--- src/rtl/vga_frame_scanner.sv ---
// 640x480@60 raster generator that reads a 2x-upscaled 320x240 12-bit frame buffer
// and realigns timing to its read latency. Optional colour bars: `define TEST_PATTERN_EN.
`timescale 1ns/1ps
module vga_frame_scanner #(
  parameter int H_ACTIVE   = 640,
  parameter int H_FP       = 16,
  parameter int H_SYNC     = 96,
  parameter int H_BP       = 48,
  parameter int V_ACTIVE   = 480,
  parameter int V_FP       = 10,
  parameter int V_SYNC     = 2,
  parameter int V_BP       = 33,
  parameter int FB_WIDTH   = 320,
  parameter int RD_LATENCY = 1
) (
  input  logic        clk25,
  input  logic        resetN,
  input  logic [11:0] fbData,
  input  logic        testPattern,
  output logic [16:0] fbAddr,
  output logic        fbRdEn,
  output logic [9:0]  xAddr,
  output logic [9:0]  yAddr,
  output logic [11:0] pixelOut,
  output logic        pixelValid,
  output logic        hSync,
  output logic        vSync,
  output logic        frameStart
);

  localparam int D       = RD_LATENCY + 2;
  localparam int H_TOTAL = H_ACTIVE + H_FP + H_SYNC + H_BP;
  localparam int V_TOTAL = V_ACTIVE + V_FP + V_SYNC + V_BP;

  localparam logic [9:0]  H_LAST = 10'(H_TOTAL - 1);
  localparam logic [9:0]  V_LAST = 10'(V_TOTAL - 1);
  localparam logic [9:0]  H_ACT  = 10'(H_ACTIVE);
  localparam logic [9:0]  V_ACT  = 10'(V_ACTIVE);
  localparam logic [9:0]  HS_BEG = 10'(H_ACTIVE + H_FP);
  localparam logic [9:0]  HS_END = 10'(H_ACTIVE + H_FP + H_SYNC);
  localparam logic [9:0]  VS_BEG = 10'(V_ACTIVE + V_FP);
  localparam logic [9:0]  VS_END = 10'(V_ACTIVE + V_FP + V_SYNC);
  localparam logic [16:0] FB_W   = 17'(FB_WIDTH);

  logic [9:0]  h_q, h_d, v_q, v_d;
  logic        active_c, hs_c, vs_c;
  logic [16:0] addr_c;
  logic [16:0] fb_addr_q;
  logic        fb_rd_q;
  // Index k holds the counter-derived value from k clocks ago; index D drives the pins.
  logic [D:1]       vld_pipe_q, hs_pipe_q, vs_pipe_q;
  logic [D:1][9:0]  x_pipe_q, y_pipe_q;
  logic [11:0] pix_src, pix_q;
  logic        fs_q;

  always_comb begin
    h_d = h_q + 10'd1;
    v_d = v_q;
    if (h_q == H_LAST) begin
      h_d = '0;
      v_d = (v_q == V_LAST) ? '0 : v_q + 10'd1;
    end
  end

  always_comb begin
    active_c = (h_q < H_ACT) && (v_q < V_ACT);
    hs_c     = !((h_q >= HS_BEG) && (h_q < HS_END));
    vs_c     = !((v_q >= VS_BEG) && (v_q < VS_END));
    // 2x upscale: each buffer pixel covers a 2x2 block of screen pixels.
    addr_c   = ({8'd0, v_q[9:1]} * FB_W) + {8'd0, h_q[9:1]};
  end

`ifdef TEST_PATTERN_EN
  localparam logic [9:0] BAR_W = 10'(H_ACTIVE / 8);
  logic [9:0] bar_c;

  always_comb begin
    bar_c   = x_pipe_q[D-1] / BAR_W;
    pix_src = fbData;
    if (testPattern) begin
      case (bar_c)
        10'd0:   pix_src = 12'hFFF;
        10'd1:   pix_src = 12'hFF0;
        10'd2:   pix_src = 12'h0FF;
        10'd3:   pix_src = 12'h0F0;
        10'd4:   pix_src = 12'hF0F;
        10'd5:   pix_src = 12'hF00;
        10'd6:   pix_src = 12'h00F;
        default: pix_src = 12'h000;
      endcase
    end
  end
`else
  logic unused_test_pattern;
  assign unused_test_pattern = testPattern;
  assign pix_src = fbData;
`endif

  always_ff @(posedge clk25 or negedge resetN) begin
    if (!resetN) begin
      h_q        <= '0;
      v_q        <= '0;
      fb_rd_q    <= 1'b0;
      fb_addr_q  <= '0;
      vld_pipe_q <= '0;
      hs_pipe_q  <= '1;
      vs_pipe_q  <= '1;
      x_pipe_q   <= '0;
      y_pipe_q   <= '0;
      pix_q      <= '0;
      fs_q       <= 1'b0;
    end else begin
      h_q        <= h_d;
      v_q        <= v_d;
      fb_rd_q    <= active_c;
      fb_addr_q  <= active_c ? addr_c : '0;
      vld_pipe_q <= {vld_pipe_q[D-1:1], active_c};
      hs_pipe_q  <= {hs_pipe_q[D-1:1], hs_c};
      vs_pipe_q  <= {vs_pipe_q[D-1:1], vs_c};
      x_pipe_q   <= {x_pipe_q[D-1:1], h_q};
      y_pipe_q   <= {y_pipe_q[D-1:1], v_q};
      // fbData for the stage D-1 pixel arrives now; capture it alongside the final stage.
      pix_q      <= vld_pipe_q[D-1] ? pix_src : '0;
      fs_q       <= vld_pipe_q[D-1] && (x_pipe_q[D-1] == '0) && (y_pipe_q[D-1] == '0);
    end
  end

  assign fbAddr     = fb_addr_q;
  assign fbRdEn     = fb_rd_q;
  assign xAddr      = x_pipe_q[D];
  assign yAddr      = y_pipe_q[D];
  assign pixelOut   = pix_q;
  assign pixelValid = vld_pipe_q[D];
  assign hSync      = hs_pipe_q[D];
  assign vSync      = vs_pipe_q[D];
  assign frameStart = fs_q;

endmodule

--- config.mk ---
export PLATFORM = asap7
export DESIGN_NAME = vga_frame_scanner
export DESIGN_NICKNAME = d
export VERILOG_FILES = /design/src/rtl/vga_frame_scanner.sv
export SDC_FILE = /design/constraint.sdc
export NUM_CORES = 1
export LEC_CHECK = 0
export BUFFER_PORTS_ARGS = -buffer_cell BUFx4_ASAP7_75t_R
export CORE_MARGIN = 1
export CORE_UTILIZATION = 50
export CORNER = TC
export CTS_CLUSTER_SIZE = 14
export DETAILED_ROUTE_END_ITERATION = 10
export PLACE_DENSITY = 0.72
export REMOVE_ABC_BUFFERS = 1
export SLEW_MARGIN = 20
export SYNTH_ARGS = -nofsm -noshare
export SYNTH_HDL_FRONTEND = slang
export SYNTH_SLANG_ARGS = --single-unit
--- constraint.sdc ---
# times in ps, capacitances in fF
create_clock -name clk25 -period 1220 [get_ports clk25]
set_input_delay 122 -clock clk25 [delete_from_list [all_inputs] [get_ports clk25]]
set_output_delay 122 -clock clk25 [all_outputs]
set_load 1 [all_outputs]
Yosys cells after proc, flatten, opt, wreduce, memory -nomap -nowiden. Cells that the tools add are included.

Add/subtract/negate cells: 3. Multiply operators: 1. Order comparisons: 6. Equality and inequality tests: 2. Mux-type cells: 4. Reduce and logical (&&, ||, !) cells: 9.

Operators by type and width (count): adder 10 x 1 -> 10 bit (second input constant) (2); equality test 10 bit (second input constant) (2); zero test 10 bit (2); < comparator 10 bit (second input constant) (2); < comparator 10 x 9 -> 1 bit (second input constant) (2); 2-to-1 mux 10 bit (2); adder 17 x 9 -> 17 bit (1); 2-to-1 mux 17 bit (1); 2-to-1 mux 12 bit (1); multiplier 9 x 3 -> 11 bit (second input constant) (1); greater-or-equal comparator 10 bit (second input constant) (1); greater-or-equal comparator 10 x 9 -> 1 bit (second input constant) (1); logical AND 1 bit (5); zero test 1 bit (2).

Bits in registers: 120. Bits of input ports: 15. Output and inout bits: 54. Logic and storage cells: 40.

Depth between registers and ports, before layout. Gate-level depths: netlist (run 1).

Word-level depth: 3. Mapped depth: 12. Gate-level depth less buffers: 11.

Worst setup path before layout (run 1). Ideal clock, no wire load.

Path type: reg-to-reg. From: reg v_q[4]. To: reg fb_addr_q[15] (netlist: fbAddr[15]). Setup time: 18.7 ps. Arrival: 435.0 ps. Required time: 1201.3 ps. Path slack: 766.2 ps. Stages on the path, launching flop included: 12. Buffers on the path: 0. Clock period less this slack: 453.8 ps. Cell sequence: DFFASRHQNx1 XNOR2x1 OR3x1 INVx1 FAx1 OR3x1 AND3x1 OR5x1 OR3x1 OR4x1 XOR2x2 AND2x2.

Word-level cells in the longest chain between the ends: 3. Elaborated cells on any way between the ends: 5. Classes of those cells: add/sub (1); mul (1); order compare (1); mux (1); reduce/logical (1).

RTL lines: start: declaration (line 45) `logic [9:0] h_q, h_d, v_q, v_d;`; start signal: assignment (line 114) `v_q <= v_d;`; multiplier 9 x 3 -> 11 bit or < comparator 10 x 9 -> 1 bit (tied branches) (line 70, 66); adder 17 x 9 -> 17 bit or logical AND 1 bit (tied branches) (line 70, 66); 2-to-1 mux 17 bit * (line 116) `fb_addr_q <= active_c ? addr_c : '0;`; end signal: assignment (line 116); end: declaration (line 48) `logic [16:0] fb_addr_q;`.

Mark *: on every way between the ends. The rest lies on a longest branch, timed or not. A chain may end at the register's enable or synchronous reset.

Worst setup path after layout (run 1). Same ends and word-level chain as after synthesis.

==> out/summary.txt, run 1 <==
outcome - completed
final setup vio count - 0
Placement Rows - 44
share of layout cells above drive strength 1 - 26.99%
Min-Delay Path Class - reg -> reg
mapped cell area - 73.26 µm²
Compound-Gate Fraction of Synth Area - 4.836%
Top delay family on crit path - simple AND/OR/NAND/NOR gates
Final Hold Fails - 0
die height - 14.10 µm
DRC Markers - 0
routed wire length - 1016 µm
First DRT Iteration DRCs - 99
internal cell power - 0.0001610 W
RSZ-0062 raised after global routing - false
post-synthesis xor/xnor area fraction - 7.065%
most used cell, CP - OR3x1
CTS tree - built
adder-cell share of the synthesized area - 1.652%
Critical Path RT - 1282 ps
crit path max-delay cell type - DFFASRHQNx1
Post-Place Setup Slack - 711.2 ps
root buf cell - BUFx4
max_slew headroom - 41.24%
first-pass GRT wire length - 1731 µm
CP cell instances - XNOR2x1 > OR3x1 > INVx1 > FAx1 > OR3x1 > AND3x1 > OR5x1 > OR3x1 > OR4x1 > XOR2x2 > AND2x2
P_leak - 69.38 nW
Worst EP arrival - 576 ps
synth unique cells - 33
Clk pin slew, worst setup/hold paths - 13 ps
crit-path max FO - 14
vias after detailed routing - 4002
clock sinks - 119
Detail Placement HPWL - 738.5 µm
WS Path Type - reg -> reg
antenna violation net count after detailed routing - 0
fillcell total - 691
total power - 0.0002117 W
Ports - 69
# nets final - 648
crit share post-route - 42.16%
post-CTS resize count - 0
Period minus WS final - 514.4 ps
CTS Hold Buffers Added - 0
starting density of the core - 51.21%
CTS H-tree depth - 4
worst r2r src - v_q[4]
Max-Cap Viols - 0
Worst Hold End - hs_pipe_q[3]
Worst Hold Slack - 41.64 ps
hold path start - hs_pipe_q[2]
Peak VDD IR - 0.9801 mV
sequential share of power - 35.0%
Top FF cell, synth - DFFASRHQNx1
worst path bufs/invs - 1
Switching Share - 23.90%
Setup Fix Bufs, Post-CTS - 0
placed cell count - 698
most common cell after layout, fill and taps aside - INVx1
Reg2Reg Depth - 11
Max Clock Freq - 1944 MHz
I/O Buffers - 67
vias per inst - 5.490
Layout area overhead - 23.70%
largest net degree at the start of global routing - 68
1st-pass router iterations - 4
R2R setup slack - 706 ps
max incr delay on CP - 106 ps
final worst slack - 705.6 ps
PD cells - 2336 nW/µm²
die width - 14.10 µm
CTS buffer count - 17
Syn Inst Count - 459
number of global-route vias before repair - 3803
Core Footprint - 143.1 µm²
Yosys warning count - 1
#FFs+latches synth - 119
Seq/Total Area, Yosys - 61.57%
combinational family with the most area after synthesis - simple AND/OR/NAND/NOR gates
Reg2Reg Capture Point - fbAddr[15]
global route overflow - 0
CP Launch Type - register
Worst-Skew Late Latency - 82 ps
antenna cells - 0
Simple-Gate Fraction of Synth Area - 13.61%
Hold Path Depth - 1
most frequent cells in the layout - INVx1 (127), DFFASRHQNx1 (119), TIEHIx1 (119), BUFx4 (68), AND2x2 (25)
Clock power frac - 61.2%
gr usage total - 6.785%
crit end category - register
Setup TNS - 0 ps
die area - 198.9 µm²
sw power - 0.00005061 W
Synth async-reset ratio - 100.0%
Worst-Margin Slew - 188.0 ps
clock skew - 5.599 ps
Max Buffers Root-to-Sink - 2
Final GP Congestion - 0.5428
max-slew violations - 0
Final Non-Filler Cells - 729
Routed WL per cell - 1.394 µm
syn avg cell area - 0.1596 µm²
share of total power in combinational logic - 3.8%
==> flip-flops by register name, indices dropped and copies added, names as in the netlist <==
| name | count |
|---|---|
| h_q | 10 |
| x_pipe_q | 20 |
| pixelOut | 12 |
| vld_pipe_q | 3 |
| frameStart | 1 |
| vs_pipe_q | 3 |
| yAddr | 10 |
| xAddr | 10 |
| v_q | 10 |
| y_pipe_q | 20 |
| hs_pipe_q | 3 |
| fbAddr | 17 |
==> power groups by stage <==
stage          combinational (W)  clock, W  sequential, W
4_1_cts               0.00000802  0.000131      0.0000741
3_3_place_gp          0.00000797         0      0.0000757
6_report              0.00000810  0.000130      0.0000741
2_1_floorplan         0.00000357         0      0.0000757
3_5_place_dp          0.00000802         0      0.0000757
5_1_grt               0.00000874  0.000135      0.0000740
==> how the worst max path moves through the flow <==
stage                            end   start  cells past startpoint
after global routing      fbAddr[15]  v_q[4]                     11
after global placement    fbAddr[15]  v_q[4]                     11
after detailed placement  fbAddr[15]  v_q[4]                     11
after CTS                 fbAddr[15]  v_q[4]                     11
after floorplan           fbAddr[15]  v_q[4]                     11
final                     fbAddr[15]  v_q[4]                     11
==> layer usage <==
layer  GRT usage (%)  vias up  wire length (µm)
M4             2.226       42                80
M2             14.37     2205               377
M5             2.999        0                35
M7                 0        -                 0
M6                 0        0                 0
M1                 -     1559                 -
M3             13.80      196               523
==> Yosys cell counts, types with 4 or more instances <==
| cell | n | area share [%] |
|---|---|---|
| AND3x1 | 18 | 2.1 |
| DFFASRHQNx1 | 119 | 62 |
| OR2x2 | 8 | 0.96 |
| AND2x2 | 25 | 3.0 |
| AND4x1 | 8 | 1.1 |
| NOR2x1 | 13 | 1.6 |
| AO21x1 | 6 | 0.72 |
| OR3x1 | 19 | 2.3 |
| XNOR2x2 | 20 | 4.4 |
| OA21x2 | 5 | 0.70 |
| INVx1 | 127 | 7.6 |
| OAI21x1 | 6 | 0.96 |
| AOI21x1 | 4 | 0.64 |
| FAx1 | 4 | 1.1 |
| XOR2x2 | 9 | 2.0 |
| BUFx2 | 32 | 3.2 |
| OR4x1 | 4 | 0.56 |
==> per-stage QoR <==
step	instance area, µm²	util, %
global route	90.63	63.35
floorplan	75.77	-
detailed placement	85.26	59.60
CTS	90.63	63.35
global placement	85.26	59.60
finish	90.63	63.35
==> final cells by class <==
cell class,count,area [µm²],share of cell area [%]
clock inverter,4,0.3353,0.3700
tie,119,5.205,5.743
sequential,119,45.11,49.77
tap,88,2.566,2.831
clock buffer,27,5.030,5.550
timing repair buffer,68,6.926,7.642
multi-input combinational,177,19.90,21.96
inverter,127,5.555,6.129
==> kinds of logic (layout without fill, tap and decap cells) <==
kind of cell,after synthesis,after routing
buf+inv,162,226
flops,119,119
simple gates,107,107
xor+xnor,32,32
compound gates,31,31
fa+ha+maj,7,7
other cells,1,119
No activity file was read; power rests on OpenSTA's default activity.
==> run 2: changes to the inputs <==
Settings changed: PLACE_DENSITY 0.72 to 0.74.
Clock period 1220 ps to 469 ps, I/O delays scaled along.
==> out/summary.txt, run 2 (same netlist as run 1, synthesis figures left out) <==
Min-Delay Path Class - in -> reg
First DRT Iteration DRCs - 155
max-slew violations - 0
CTS tree - built
fillcell total - 649
most frequent cells in the layout - INVx1 (127), DFFASRHQNx1 (119), TIEHIx1 (119), BUFx4 (68), AND2x2 (25)
Clk pin slew, worst setup/hold paths - 15 ps
Worst EP arrival - 507 ps
multi-input logic area - 19.90 µm²
Period minus WS final - 442.6 ps
antenna cells - 0
placed cell area - 86.52 µm²
die width - 14.10 µm
max_slew headroom - 71.93%
Post-Place Setup Slack - 32.93 ps
most common cell after layout, fill and taps aside - INVx1
RSZ-0062 raised after global routing - false
Worst-Skew Late Latency - 85 ps
global route overflow - 0
Layout area overhead - 28.02%
routed wire length - 1078 µm
clock skew - 7.478 ps
1st-pass router iterations - 4
DRC Markers - 0
vias after detailed routing - 4171
Max-Cap Viols - 0
final setup vio count - 0
total power - 0.0005486 W
Worst-Margin Slew - 89.82 ps
Core Footprint - 143.1 µm²
WS Path Type - reg -> reg
crit-path max FO - 3
share of layout cells above drive strength 1 - 30.36%
antenna violation net count after detailed routing - 0
Setup Fix Bufs, Post-CTS - 0
Max Clock Freq - 2260 MHz
Post-Layout Inst Area - 93.79 µm²
number of global-route vias before repair - 4074
Detail Placement HPWL - 778.4 µm
outcome - completed
die height - 14.10 µm
Setup TNS - 0 ps
Critical Path RT - 533 ps
Peak VDD IR - 2.579 mV
CP Launch Type - register
Placement Rows - 44
Ports - 69
gr usage total - 7.136%
starting density of the core - 51.21%
root buf cell - BUFx4
clock sinks - 119
vias per inst - 5.488
Max Buffers Root-to-Sink - 2
sequential cell area - 45.11 µm²
Final Hold Fails - 0
CTS buffer count - 17
crit end category - register
final worst slack - 26.43 ps
Routed WL per cell - 1.418 µm
Worst Hold Slack - 7.259 ps
CTS H-tree depth - 4
crit share post-route - 94.36%
largest net degree at the start of global routing - 91
Final GP Congestion - 0.5485
die area - 198.9 µm²
I/O Buffers - 67
first-pass GRT wire length - 1819 µm
# nets final - 678
PD cells - 5849 nW/µm²
P_leak - 74.42 nW
[run 2: changes by cell type in the layout (fill, tap and decap cells not counted), sizes merged]
cell and delta:
CKINVDC +1, BUF +24, INV +6
[run 2: area by class of cell]
type,count,share of cell area (%)
Clock inverter,11,1.321
Clock buffer,21,4.461
Tap cell,88,2.736
Tie cell,119,5.550
Multi-Input combinational cell,177,21.22
Inverter,127,5.923
Sequential cell,119,48.10
Timing Repair Buffer,98,10.69
[run 2: path summary, 6_finish.rpt]
kind                       slack (ps)   startpoint  cells past startpoint            to
max                                26       v_q[4]                     11    fbAddr[15]
min                                 7   fbData[11]                      3  pixelOut[11]
max reg2reg                        26       v_q[4]                     11    fbAddr[15]
min reg2reg                        42  y_pipe_q[1]                      1  y_pipe_q[11]
max in group asynchronous         346       resetN                      6  y_pipe_q[12]
min in group asynchronous          19       resetN                      4        h_q[1]
[run 2: critical path, stage by stage, from the launching register on]
cell         delay, ps
DFFASRHQNx1         67
XNOR2x1             33
OR3x1               32
INVx1               13
FAx1                21
OR3x1               38
AND3x1              23
OR5x1               51
OR3x1               41
OR4x1               48
XOR2x2              36
AND2x2              19
[run 2: through the flow]
step	utilization, %	cells
6_report	65.56	760
5_1_grt	65.56	760
4_1_cts	64.88	755
3_5_place_dp	60.48	711
3_3_place_gp	60.48	711
2_1_floorplan	-	542
[run 2: repair_timing]
item / 4_1_cts / 5_1_grt
hold buffers: 12 / 3
gates resized for setup: 0 / 0
endpoints found under the hold margin: 12 / 18
[run 2: report_power, final]
part           total [W]  switching (W)  internal (W)
registers       0.000192    0.000000435      0.000192
logic          0.0000254      0.0000153     0.0000101
clock network   0.000331       0.000134      0.000197
total           0.000549       0.000150      0.000399
[run 2: routing by layer]
layer / wire [µm] / part of all wire [%] / GRT usage (%)
M2: 357 / 33 / 14.39
M4: 104 / 9.6 / 2.550
M3: 583 / 54 / 15.24
M5: 33 / 3.1 / 2.746
M7: 0 / 0 / 0
M6: 0 / 0 / 0
==> run 3: changes to the inputs <==
Settings changed: PLACE_DENSITY 0.74 to 0.73.
==> out/summary.txt, run 3 (same netlist as run 1, synthesis figures left out) <==
CTS H-tree depth - 4
outcome - completed
1st-pass router iterations - 2
largest net degree at the start of global routing - 82
clock skew - 5.355 ps
CTS tree - built
WS Path Type - reg -> reg
crit end category - register
starting density of the core - 51.21%
first-pass GRT wire length - 1806 µm
antenna cells - 0
total power - 0.0005493 W
Routed WL per cell - 1.430 µm
die width - 14.10 µm
Placement Rows - 44
max_slew headroom - 29.59%
gr usage total - 7.161%
First DRT Iteration DRCs - 66
global route overflow - 0
vias per inst - 5.423
Worst-Skew Late Latency - 82 ps
die area - 198.9 µm²
RSZ-0062 raised after global routing - false
Clk pin slew, worst setup/hold paths - 14 ps
I/O Buffers - 67
most frequent cells in the layout - INVx1 (127), DFFASRHQNx1 (119), TIEHIx1 (119), BUFx4 (68), AND2x2 (25)
Post-Place Setup Slack - 30.29 ps
Final GP Congestion - 0.5387
Reg2Reg Depth - 11
Ports - 69
most common cell after layout, fill and taps aside - INVx1
max-slew violations - 0
CTS buffer count - 17
antenna violation net count after detailed routing - 0
Detail Placement HPWL - 802 µm
# nets final - 674
Max Clock Freq - 2240 MHz
Critical Path RT - 531 ps
Setup Fix Bufs, Post-CTS - 0
post-CTS resize count - 0
root buf cell - BUFx4
Worst EP arrival - 508 ps
Min-Delay Path Class - in -> async
crit-path max FO - 3
share of layout cells above drive strength 1 - 29.94%
CP Launch Type - register
Max Buffers Root-to-Sink - 2
Core Footprint - 143.1 µm²
DRC Markers - 0
routed wire length - 1081 µm
final worst slack - 22.50 ps
Max-Cap Viols - 0
die height - 14.10 µm
crit share post-route - 95.20%
Worst-Margin Slew - 225.3 ps
number of global-route vias before repair - 4030
clock sinks - 119
PD cells - 5923 nW/µm²
Layout area overhead - 26.59%
Final Hold Fails - 0
final setup vio count - 0
Peak VDD IR - 2.009 mV
P_leak - 72.98 nW
vias after detailed routing - 4100
Period minus WS final - 446.5 ps
[run 3: routing by layer]
metal  global-route usage (%)  wire length, µm  up-vias
M6                          0                0        0
M2                      14.05              369     2245
M5                      2.682               35        0
M7                          0                0        -
M4                      2.873              104       43
M3                      15.41              572      199
M1                          -                -     1613
[run 3: power breakdown]
part           internal (W)  leakage (nW)  switching, W
Clock              0.000217          7.63      0.000116
Combinational    0.00000804          46.4     0.0000151
Sequential         0.000192          18.9   0.000000470
[run 3: what timing repair did]
item                                    in CTS  in global routing
hold buffers                                12                  1
hold endpoints to repair                    12                 17
endpoints found under the setup margin       0                  0
[run 3: layout make-up]
cell class	count	area (µm²)
Tie cell	119	5.205
Sequential cell	119	45.11
Timing Repair Buffer	94	9.069
Clock buffer	28	5.001
Tap cell	88	2.566
Fill cell	667	50.32
Multi-Input combinational cell	177	19.90
Clock inverter	4	0.3353
Inverter	127	5.555
[run 3: stage by stage]
stage	cells	cell area, µm²	TNS (ps)	util, %	hold slack [ps]
CTS	755	92.67	0	64.78	0.1671
global route	756	92.74	0	64.83	4.360
global placement	711	86.46	0	60.44	46.75
floorplan	542	75.77	-22.75	-	20.23
finish	756	92.74	0	64.83	6.518
detailed placement	711	86.46	0	60.44	47.18
[run 3: critical path: stages (launching register included)]
cell and delay, ps:
DFFASRHQNx1 66, XNOR2x1 33, OR3x1 32, INVx1 13
FAx1 22, OR3x1 39, AND3x1 24, OR5x1 52
OR3x1 42, OR4x1 48, XOR2x2 36, AND2x2 19
[run 3: final timing paths]
kind,from,end,slack [ps]
max,v_q[4],fbAddr[15],23
min,resetN,h_q[3],7
max reg2reg,v_q[4],fbAddr[15],23
min reg2reg,x_pipe_q[6],x_pipe_q[16],43
max in group asynchronous,resetN,yAddr[3],333
min in group clk25,fbData[10],pixelOut[10],10
